### src/rtl/spi_frame_pkg.sv
// spi_frame_pkg: shared types and constants for the SPI frame sequencer.
//   state_t       frame FSM states
//   HEADER_BITS   width of the target-index header
//   TARGET_BYTES  payload length in bytes expected by each target
package spi_frame_pkg;

  typedef enum logic [2:0] {
    S_IDLE,
    S_HEADER,
    S_PAYLOAD,
    S_DISCARD,
    S_END
  } state_t;

  localparam int HEADER_BITS = 8;
  localparam int MAX_TARGETS = 16;

  // Entries past index 3 are placeholders for builds with more targets.
  localparam logic [7:0] TARGET_BYTES [0:MAX_TARGETS-1] = '{
    8'd1, 8'd2, 8'd3, 8'd4, 8'd1, 8'd1, 8'd1, 8'd1,
    8'd1, 8'd1, 8'd1, 8'd1, 8'd1, 8'd1, 8'd1, 8'd1
  };

  function automatic logic [7:0] tgt_bytes(input logic [3:0] idx);
    return TARGET_BYTES[idx];
  endfunction

endpackage

### src/rtl/spi_frame_sequencer_bit_counter.sv
// spi_bit_counter: 3-bit bit counter wrapping 7->0, with a byte counter
// that advances on each wrap and saturates at MAX_BYTES+1.
//   i_clear    synchronous clear, wins over i_incr
//   i_incr     count one bit
//   o_bitCnt   bits of the current byte
//   o_byteCnt  completed bytes (saturating)
//   o_byteDone this increment completes a byte
module spi_bit_counter #(
  parameter int MAX_BYTES = 8,
  parameter int BW        = $clog2(MAX_BYTES + 2)
) (
  input  logic          clk,
  input  logic          resetN,
  input  logic          i_clear,
  input  logic          i_incr,
  output logic [2:0]    o_bitCnt,
  output logic [BW-1:0] o_byteCnt,
  output logic          o_byteDone
);

  localparam logic [BW-1:0] SAT = BW'(MAX_BYTES + 1);

  logic [2:0]    r_bit;
  logic [BW-1:0] r_byte;

  always_ff @(posedge clk or negedge resetN) begin
    if (!resetN) begin
      r_bit  <= '0;
      r_byte <= '0;
    end else if (i_clear) begin
      r_bit  <= '0;
      r_byte <= '0;
    end else if (i_incr) begin
      r_bit <= r_bit + 3'd1;
      if (r_bit == 3'd7 && r_byte != SAT)
        r_byte <= r_byte + 1'b1;
    end
  end

  assign o_bitCnt   = r_bit;
  assign o_byteCnt  = r_byte;
  assign o_byteDone = i_incr && (r_bit == 3'd7);

endmodule

### src/rtl/spi_frame_sequencer.sv
// spi_frame_sequencer: decodes the first byte of each chip-select frame
// as a target index, streams the payload to that target's shift register
// and, at chip-select release, pulses either a commit for the target or
// frameError.
//   clk, resetN          clock, async active-low reset
//   serialIn, serialEn   bit stream from the SPI slave (MSB first)
//   csN                  synchronized chip select, active low
//   tgtSerialOut/En      registered payload bit + one-hot shift enable
//   tgtCommit            one-cycle commit pulse to the selected target
//   frameError           one-cycle frame rejection pulse
//   busy                 frame in progress
// Optional feature: SPI_FRAME_CHECKSUM_EN adds a trailing XOR checksum byte.
module spi_frame_sequencer
  import spi_frame_pkg::*;
#(
  parameter int NUM_TARGETS = 4,
  parameter int MAX_BYTES   = 8
) (
  input  logic                   clk,
  input  logic                   resetN,
  input  logic                   serialIn,
  input  logic                   serialEn,
  input  logic                   csN,
  output logic                   tgtSerialOut,
  output logic [NUM_TARGETS-1:0] tgtSerialEn,
  output logic [NUM_TARGETS-1:0] tgtCommit,
  output logic                   frameError,
  output logic                   busy
);

  localparam int BW = $clog2(MAX_BYTES + 2);

  state_t                 r_state, w_stateNxt;
  logic [7:0]             r_hdr;
  logic [3:0]             r_tgt;
  logic                   r_wasPay;
  logic                   r_tgtSerialOut;
  logic [NUM_TARGETS-1:0] r_tgtSerialEn, r_tgtCommit, w_sel;
  logic                   r_frameError;

  logic [2:0]    w_bitCnt;
  logic [BW-1:0] w_byteCnt;
  logic          w_byteDone, w_clear, w_incr;
  logic          w_commit, w_err, w_loadTgt, w_fwd, w_frameOk;
  logic [7:0]    w_bytes, w_tgtBytes, w_hdrNxt;
  logic          w_hdrOk, w_lenOk, w_sumOk;

  spi_bit_counter #(.MAX_BYTES(MAX_BYTES), .BW(BW)) u_cnt (
    .clk       (clk),
    .resetN    (resetN),
    .i_clear   (w_clear),
    .i_incr    (w_incr),
    .o_bitCnt  (w_bitCnt),
    .o_byteCnt (w_byteCnt),
    .o_byteDone(w_byteDone)
  );

  assign w_bytes    = 8'(w_byteCnt);
  assign w_tgtBytes = tgt_bytes(r_tgt);
  assign w_hdrNxt   = {r_hdr[HEADER_BITS-2:0], serialIn};
  assign w_hdrOk    = w_hdrNxt < 8'(NUM_TARGETS);
  assign w_incr     = serialEn && (r_state inside {S_HEADER, S_PAYLOAD, S_DISCARD});
  // Bits past the target's length are still counted, just not forwarded.
  assign w_fwd      = serialEn && (r_state == S_PAYLOAD) && (w_bytes < w_tgtBytes);

  genvar gi;
  generate
    for (gi = 0; gi < NUM_TARGETS; gi++) begin : g_sel
      assign w_sel[gi] = (r_tgt == 4'(gi));
    end
  endgenerate

`ifdef SPI_FRAME_CHECKSUM_EN
  // Payload bytes and the trailing checksum byte are XORed bitwise into one
  // accumulator; a matching checksum leaves it at zero.
  logic [7:0] r_chk;

  always_ff @(posedge clk or negedge resetN) begin
    if (!resetN)
      r_chk <= '0;
    else if (w_clear)
      r_chk <= '0;
    else if (serialEn && r_state == S_PAYLOAD && w_bytes <= w_tgtBytes)
      r_chk[3'd7 - w_bitCnt] <= r_chk[3'd7 - w_bitCnt] ^ serialIn;
  end

  assign w_lenOk = (w_bytes == w_tgtBytes + 8'd1);
  assign w_sumOk = (r_chk == 8'd0);
`else
  assign w_lenOk = (w_bytes == w_tgtBytes);
  assign w_sumOk = 1'b1;
`endif

  // Counters in END already include any bit that arrived with csN rising.
  assign w_frameOk = r_wasPay && (w_bitCnt == 3'd0) && w_lenOk && w_sumOk;

  always_comb begin
    w_stateNxt = r_state;
    w_clear    = 1'b0;
    w_commit   = 1'b0;
    w_err      = 1'b0;
    w_loadTgt  = 1'b0;
    case (r_state)
      S_IDLE: begin
        if (!csN) begin
          w_stateNxt = S_HEADER;
          w_clear    = 1'b1;
        end
      end
      S_HEADER: begin
        if (csN) begin
          w_stateNxt = S_END;
        end else if (w_byteDone) begin
          // Restart counting so payload byte 0 starts at zero.
          w_clear = 1'b1;
          if (w_hdrOk) begin
            w_stateNxt = S_PAYLOAD;
            w_loadTgt  = 1'b1;
          end else begin
            w_stateNxt = S_DISCARD;
          end
        end
      end
      S_PAYLOAD, S_DISCARD: begin
        if (csN) w_stateNxt = S_END;
      end
      S_END: begin
        if (w_frameOk) w_commit = 1'b1;
        else           w_err    = 1'b1;
        if (!csN) begin
          w_stateNxt = S_HEADER;
          w_clear    = 1'b1;
        end else begin
          w_stateNxt = S_IDLE;
        end
      end
      default: w_stateNxt = S_IDLE;
    endcase
  end

  always_ff @(posedge clk or negedge resetN) begin
    if (!resetN) begin
      r_state        <= S_IDLE;
      r_hdr          <= '0;
      r_tgt          <= '0;
      r_wasPay       <= 1'b0;
      r_tgtSerialOut <= 1'b0;
      r_tgtSerialEn  <= '0;
      r_tgtCommit    <= '0;
      r_frameError   <= 1'b0;
    end else begin
      r_state  <= w_stateNxt;
      r_wasPay <= (r_state == S_PAYLOAD);
      if (r_state == S_HEADER && serialEn)
        r_hdr <= w_hdrNxt;
      if (w_loadTgt)
        r_tgt <= w_hdrNxt[3:0];
      r_tgtSerialOut <= w_fwd & serialIn;
      r_tgtSerialEn  <= w_fwd ? w_sel : '0;
      r_tgtCommit    <= w_commit ? w_sel : '0;
      r_frameError   <= w_err;
    end
  end

  assign tgtSerialOut = r_tgtSerialOut;
  assign tgtSerialEn  = r_tgtSerialEn;
  assign tgtCommit    = r_tgtCommit;
  assign frameError   = r_frameError;
  assign busy         = (r_state != S_IDLE);

endmodule
### config.mk
export PLATFORM = asap7
export DESIGN_NAME = spi_frame_sequencer
export DESIGN_NICKNAME = d
export VERILOG_FILES = /design/src/rtl/spi_frame_pkg.sv /design/src/rtl/spi_frame_sequencer_bit_counter.sv /design/src/rtl/spi_frame_sequencer.sv
export SDC_FILE = /design/constraint.sdc
export NUM_CORES = 1
export LEC_CHECK = 0
export BUFFER_PORTS_ARGS = -buffer_cell BUFx2_ASAP7_75t_R
export CORE_MARGIN = 2
export CORE_UTILIZATION = 45
export CORNER = BC
export CTS_BUF_LIST = BUFx8_ASAP7_75t_R
export CTS_CLUSTER_SIZE = 30
export DETAILED_ROUTE_END_ITERATION = 7
export PLACE_DENSITY_LB_ADDON = 0.15
export SLEW_MARGIN = 20
export SYNTH_ARGS = -nofsm -noshare
export SYNTH_HDL_FRONTEND = slang
export SYNTH_SLANG_ARGS = --single-unit
### constraint.sdc
# times in ps, capacitances in fF
create_clock -name clk -period 265 [get_ports clk]
set_input_delay 53 -clock clk [delete_from_list [all_inputs] [get_ports clk]]
set_output_delay 53 -clock clk [all_outputs]
set_load 2 [all_outputs]
==> results.txt, run 1 <==
Relative slew slack -> 69.0%
Worst path arrival time -> 229 ps
Clock Sinks -> 32
Critical setup path kind -> reg -> reg
Avg Vias per Cell -> 5.91
Flip-flop and latch count after synthesis -> 32
FF-to-FF path depth -> 5
Cell-internal power -> 291 uW
Worst-path clk slew -> 12 ps
Drt first pass iters -> 3
Prevailing post-synth register cell -> DFFASRHQNx1
Area grow syn2layout -> 18.9%
CP required -> 287 ps
First-pass GRT wire length -> 672 um
Reg-to-reg startpoint -> r_state[0]
Mapped cell area -> 23.9 um^2
Fin crit share -> 77.8%
Unrepaired setup endpoints after global routing -> no
Gate Count Post-Synth -> 161
Slew Viols, Final -> 0
CTS tree -> built
Maximum vdd drop -> 3110 uV
Largest net degree at the start of global routing -> 33
Clock Latency Late Sink -> 36 ps
Leakage power -> 0.0136 uW
Startpoint Class -> flip-flop
Fillcell total -> 286
Post-CTS setup buffer count -> 0
Worst Skew -> 2.12 ps
Final setup viols -> 0
Seq/Total Area, Yosys -> 50.7%
Port Buf Inserts -> 15
Initial DRC Count -> 44
Count of different cell masters after synthesis -> 29
Share of layout cells above drive strength 1 -> 26.8%
Die ar. -> 127 um^2
Outcome -> complete, no violations
R2r setup slk -> 59 ps
IO Count -> 16
Htree depth -> 2
Comb power frac -> 16.7%
Max Root-Sink Buffers -> 2
N_diodes -> 0
Die W -> 11.3 um
Final hold slack -> 28.1 ps
Tightest Pin Transition -> 99.2 ps
Worst R2R End -> u_cnt.o_byteCnt[3]
Antenna Nets Post-Route -> 0
Nets -> 213
Hold WC Path Type -> in -> reg
Flop pwr share -> 45.6%
Die Y -> 11.3 um
Async set-reset flop share out of synthesis -> 100%
Final WL -> 396 um
Sw Ratio -> 32.5%
Crit path launch -> r_state[0]
GRT Residual Overflow -> 0
Core footprint -> 50.8 um^2
Worst setup EP type -> flip-flop
Post-DP HPWL -> 301 um
Max Freq -> 4850 MHz
P per Cell Area -> 15,100 mW/mm^2
CTS resizes -> 0
Syn avg cell area -> 0.149 um^2
Net Sw Power -> 140 uW
Setup TNS -> 0 ps
Vias in the first global route -> 1,488
Synth warnings -> 1
Final hold viol count -> 0
Initial Utilization -> 47.1%
GRT Resource Usage Total -> 4.10%
Detailed-route DRC error count -> 0
Minimum clock period -> 206 ps
Worst-path fanout max -> 9
Inserted Clock Buffers -> 5
Setup crit end -> u_cnt.o_byteCnt[3]
Root Driver -> BUFx8
Avg WL per Cell -> 1.52 um
Clock power frac -> 37.8%
# hold bufs at CTS -> 0
Row count -> 26
Via count -> 1,542
RD Place Congestion -> 0.526
Max-Cap Viols -> 0
[worst max-delay path: stages (launching register included)]
cell and delay, ps:
DFFASRHQNx1 63, AND2x4 26, OR5x1 41, OR4x2 37
XNOR2x1 11, AND2x4 15
[how the worst min path moves through the flow]
stage,start,end,cells after the start
after floorplan,resetN,frameError,0
after global placement,r_hdr[6],r_hdr[6],1
after detailed placement,r_tgt[2],r_tgt[2],1
after CTS,csN,r_state[2],2
after global routing,csN,r_state[2],2
final,csN,r_state[2],2
[power groups by stage]
stage | Combinational [uW] | Sequential, uW | Clock, uW
floorplan | 64.6 | 194 | 0
global route | 76.2 | 198 | 171
CTS | 72.2 | 196 | 163
finish | 71.9 | 196 | 163
global placement | 71.2 | 199 | 0
detailed placement | 72.2 | 199 | 0
[area by class of cell]
type	count	area (um^2)	area share [%]
Timing Repair Buffer	16	1.18	4.15
Clock buffer	5	0.875	3.08
Tie cell	32	1.40	4.92
Multi-Input combinational cell	98	10.1	35.6
Clock inverter	3	0.219	0.769
Inverter	23	1.01	3.54
Sequential cell	32	12.1	42.6
Tap cell	52	1.52	5.33
[state kept, by name (all words and copies together), names as in the netlist, 3 cells and up]
name             count
r_hdr                7
r_state              3
tgtCommit            4
r_tgt                4
u_cnt.o_bitCnt       3
tgtSerialEn          4
u_cnt.o_byteCnt      4
[routing by layer]
layer  track usage, %  up-vias  wire length (um)  share of wire, %
M1                  -      605                 -                 -
M2               8.69      865               158                40
M3               8.33       63               201                51
M4               1.86        9                29               7.3
M5               1.02        0                 6               1.5
M6                  0        0                 0                 0
M7                  0        -                 0                 0
[through the flow]
| step | worst slack [ps] | cell area (um^2) | cells | power, uW | utilization, % |
|---|---|---|---|---|---|
| floorplan | 72.0 | 25.3 | 192 | 259 | - |
| global placement | 63.6 | 27.4 | 253 | 270 | 53.8 |
| detailed placement | 61.2 | 27.4 | 253 | 271 | 53.8 |
| CTS | 60.0 | 28.4 | 261 | 432 | 56.0 |
| global route | 54.9 | 28.4 | 261 | 446 | 56.0 |
| finish | 58.8 | 28.4 | 261 | 431 | 56.0 |
[cell families (layout without fill, tap and decap cells)]
group / Yosys count / in the layout / synth area share [%]
flip-flops: 32 / 32 / 50.7
other: 1 / 32 / 0.183
XOR/XNOR: 2 / 2 / 1.40
buffers and inverters: 30 / 47 / 6.83
AO/OA/AOI/OAI: 28 / 28 / 13.8
AND/OR/NAND/NOR: 68 / 68 / 27.1
[synth_stat cells (2+ instances only)]
cell / number / share of area, %
OA211x2: 3 / 1.5
AND4x1: 11 / 4.7
AND2x4: 2 / 1.2
BUFx3: 3 / 1.1
AOI21x1: 8 / 3.9
OR3x1: 4 / 1.5
BUFx2: 3 / 0.91
OA21x2: 9 / 3.8
AO21x1: 4 / 1.5
NAND2x1: 10 / 3.7
INVx1: 23 / 4.2
AND3x1: 10 / 3.7
AND5x1: 5 / 2.4
AND2x2: 12 / 4.4
NOR2x1: 9 / 3.3
DFFASRHQNx1: 32 / 51
[cell usage in the layout, fill, tap and decap left out]
master       Yosys  routed
AND2x2          12      12
AND2x4           2       2
AND3x1          10      10
AND4x1          11      11
AND4x2           1       1
AND5x1           5       5
AO211x2          1       1
AO21x1           4       4
AO31x2           1       1
AOI211x1         1       1
AOI21x1          8       8
BUFx2            3      15
BUFx3            3       1
BUFx8            0       5
DFFASRHQNx1     32      32
INVx1           23      23
INVx2            0       1
INVx3            0       1
INVx4            0       1
NAND2x1         10      10
NOR2x1           9       9
OA211x2          3       3
OA21x2           9       9
OAI21x1          1       1
OR2x2            1       1
OR3x1            4       4
OR4x1            1       1
OR4x2            1       1
OR5x1            1       1
TIEHIx1          1      32
XNOR2x1          1       1
XNOR2x2          1       1
Power figures use the tool's default switching activity.
==> run 2, diff against run 1 <==
==> constraint.sdc (replaced) <==
# times in ps, capacitances in fF
create_clock -name clk -period 172 [get_ports clk]
set_input_delay 34.4 -clock clk [delete_from_list [all_inputs] [get_ports clk]]
set_output_delay 34.4 -clock clk [all_outputs]
set_load 2 [all_outputs]
==> run 2 against run 1 <==
Effect of this change:
- the flow now finishes with violations (negative setup slack)
- first-iteration DRC count increased by 20%
- non-clock buffer count increased by 49
- clock skew decreased by 0.055 ps
- critical endpoint is now busy
- largest cell class unchanged
==> results.txt, run 2 (synthesized netlist as in run 1, its figures left out) <==
FF-to-FF path depth -> 6 (+1)
M4 usage -> 1.86% (unchanged)
GRT Residual Overflow -> 0 (unchanged)
Minimum clock period -> 180 ps
Unrepaired setup endpoints after global routing -> yes
Vias in the first global route -> 1,676 (+13%)
Die ar. -> 127 um^2 (unchanged)
Antenna Nets Post-Route -> 0 (unchanged)
Final hold viol count -> 0 (unchanged)
Port Buf Inserts -> 15 (unchanged)
Overall Power -> 746 uW (+73%)
Most common cell on crit path -> BUFx6f
Critical path cell sequence -> BUFx6f -> AND2x4 -> BUFx6f -> NAND2x2 -> BUFx3
M2 Usage GRT -> 9.21% (+0.52 points)
Worst Skew -> 2.06 ps (-0.0551 ps)
Worst-path clk slew -> 12 ps (about the same)
Most frequent cells in the layout -> 43 x BUFx3, 32 x DFFASRHQNx1, 32 x TIEHIx1, 21 x INVx1, 14 x BUFx2
GRT M3 Usage -> 9.89% (+1.6 points)
Comb power frac -> 27.7% (+11 points)
Cell-internal power -> 510 uW (+76%)
Detailed-route DRC error count -> 0 (unchanged)
Most Used Layer, Global Route -> M3
First-pass GRT wire length -> 756 um (+13%)
Leakage power -> 0.0200 uW (+47%)
Max Root-Sink Buffers -> 2 (unchanged)
Avg Vias per Cell -> 5.71 (-3.4%)
CP required -> 138 ps (-150 ps)
Root Driver -> BUFx8
Die W -> 11.3 um (unchanged)
RD Place Congestion -> 0.533 (+1.5%)
Worst setup EP type -> output pin
Startpoint Class -> flip-flop
Row count -> 26 (unchanged)
Max-Cap Viols -> 0 (unchanged)
Drt first pass iters -> 2 (-1)
# hold bufs at CTS -> 0 (unchanged)
Post-route cell area -> 33.9 um^2 (+19%)
Reg-to-reg startpoint -> r_state[0]
Maximum vdd drop -> 4720 uV (+52%)
Final WS setup -> -7.94 ps (-66.7 ps)
Via count -> 1,770 (+15%)
Fin crit share -> 105%
Max FFs per register -> 7 (unchanged)
P per Cell Area -> 22,000 mW/mm^2 (+45%)
N_diodes -> 0 (unchanged)
IO Count -> 16 (unchanged)
Post-DP HPWL -> 347 um (+15%)
Tightest Pin Transition -> 103 ps (+4.01 ps)
Nets -> 262 (+23%)
Avg WL per Cell -> 1.49 um (-1.8%)
Worst Min Path Start -> csN
Initial DRC Count -> 53 (+20%)
Area post-placement -> 30.9 um^2 (+13%)
Share of layout cells above drive strength 1 -> 43.8% (+17 points)
Slowest cell on the critical path -> DFFASRHQNx1
Sequential cell area -> 12.1 um^2 (unchanged)
Commonest non-fill, non-tap cell in the layout -> BUFx3
Net Sw Power -> 235 uW (+68%)
Max Freq -> 5560 MHz
Inserted Clock Buffers -> 5 (unchanged)
Area grow syn2layout -> 41.7%
Die Y -> 11.3 um (unchanged)
Setup TNS -> -41.1 ps (-41.1 ps)
Slew Viols, Final -> 0 (unchanged)
Final WL -> 462 um (+17%)
Worst path arrival time -> 146 ps (-83 ps)
Outcome -> finished, violations left
GRT Resource Usage Total -> 4.59% (+0.49 points)
Failing checks -> negative setup slack
Htree depth -> 2 (unchanged)
Flop pwr share -> 39.0% (-6.6 points)
Final setup viols -> 12 (+12)
Critical setup path kind -> reg -> out
Sw Ratio -> 31.6% (-0.92 points)
Relative slew slack -> 67.7% (-1.3 points)
Core footprint -> 50.8 um^2 (unchanged)
Multi-input logic area -> 10.8 um^2 (+6.5%)
Clock power frac -> 33.3% (-4.5 points)
Largest net degree at the start of global routing -> 33 (unchanged)
Crit path launch -> r_state[0]
Slowest stage delay, CP -> 42 ps (-20 ps)
Initial Utilization -> 47.1% (unchanged)
Clock Latency Late Sink -> 36 ps (about the same)
CTS tree -> built
Hold Path Depth -> 2 (unchanged)
Clock Sinks -> 32 (unchanged)
Worst-path fanout max -> 4 (-5)
Hold WC Path Type -> in -> reg
Most flops, register -> r_hdr
Fillcell total -> 255 (-11%)
run 2: through the flow:
step | std cells | hold WS (ps) | worst slack (ps) | utilization, %
CTS | 307 | 9.15 | -9.65 | 64.7
global placement | 292 | 39.7 | -7.05 | 60.9
global route | 310 | 7.61 | -12.9 | 66.8
detailed placement | 292 | 39.5 | -10.8 | 60.9
finish | 310 | 9.49 | -7.94 | 66.8
floorplan | 192 | 17.5 | -12.5 | -
run 2: timing repair:
item	4_1_cts	5_1_grt
endpoints found under the setup margin	16	25
pin swaps	12	16
resized for setup	8	11
setup buffers	8	3
run 2: path summary, 6_finish.rpt:
check	to	slack, ps
setup / recovery	busy	-8
hold / removal	r_state[2]	9
setup reg to reg	r_tgt[1]	-6
hold reg to reg	r_hdr[6]	40
max in group asynchronous	r_wasPay	135
min in group asynchronous	frameError	16
run 2: power by group through the flow:
stage	Combinational, uW	Clock (uW)	Sequential (uW)
finish	206	249	291
global route	214	263	293
CTS	193	252	291
detailed placement	176	0	295
global placement	173	0	295
floorplan	99.7	0	299
run 2: final cells by class:
cell class	count	area share, %
clock buffer	5	2.58
clock inverter	3	0.645
inverter	23	3.10
multi-input combinational	98	31.8
sequential	32	35.8
tap	52	4.47
tie	32	4.13
timing repair buffer	65	17.5
run 2: per-layer routing:
layer / wire (um) / share of wire [%] / vias to the layer above
M7: 0 / 0 / -
M6: 0 / 0 / 0
M5: 8 / 1.7 / 0
M4: 38 / 8.2 / 7
M3: 239 / 52 / 89
M2: 175 / 38 / 971
M1: - / - / 703
run 2: worst max-delay path: cells and delay by family (launching register included):
family | cells | cell delay [ps]
buffers and inverters | 3 | 44
DFF | 1 | 42
and+or+nand+nor | 2 | 21
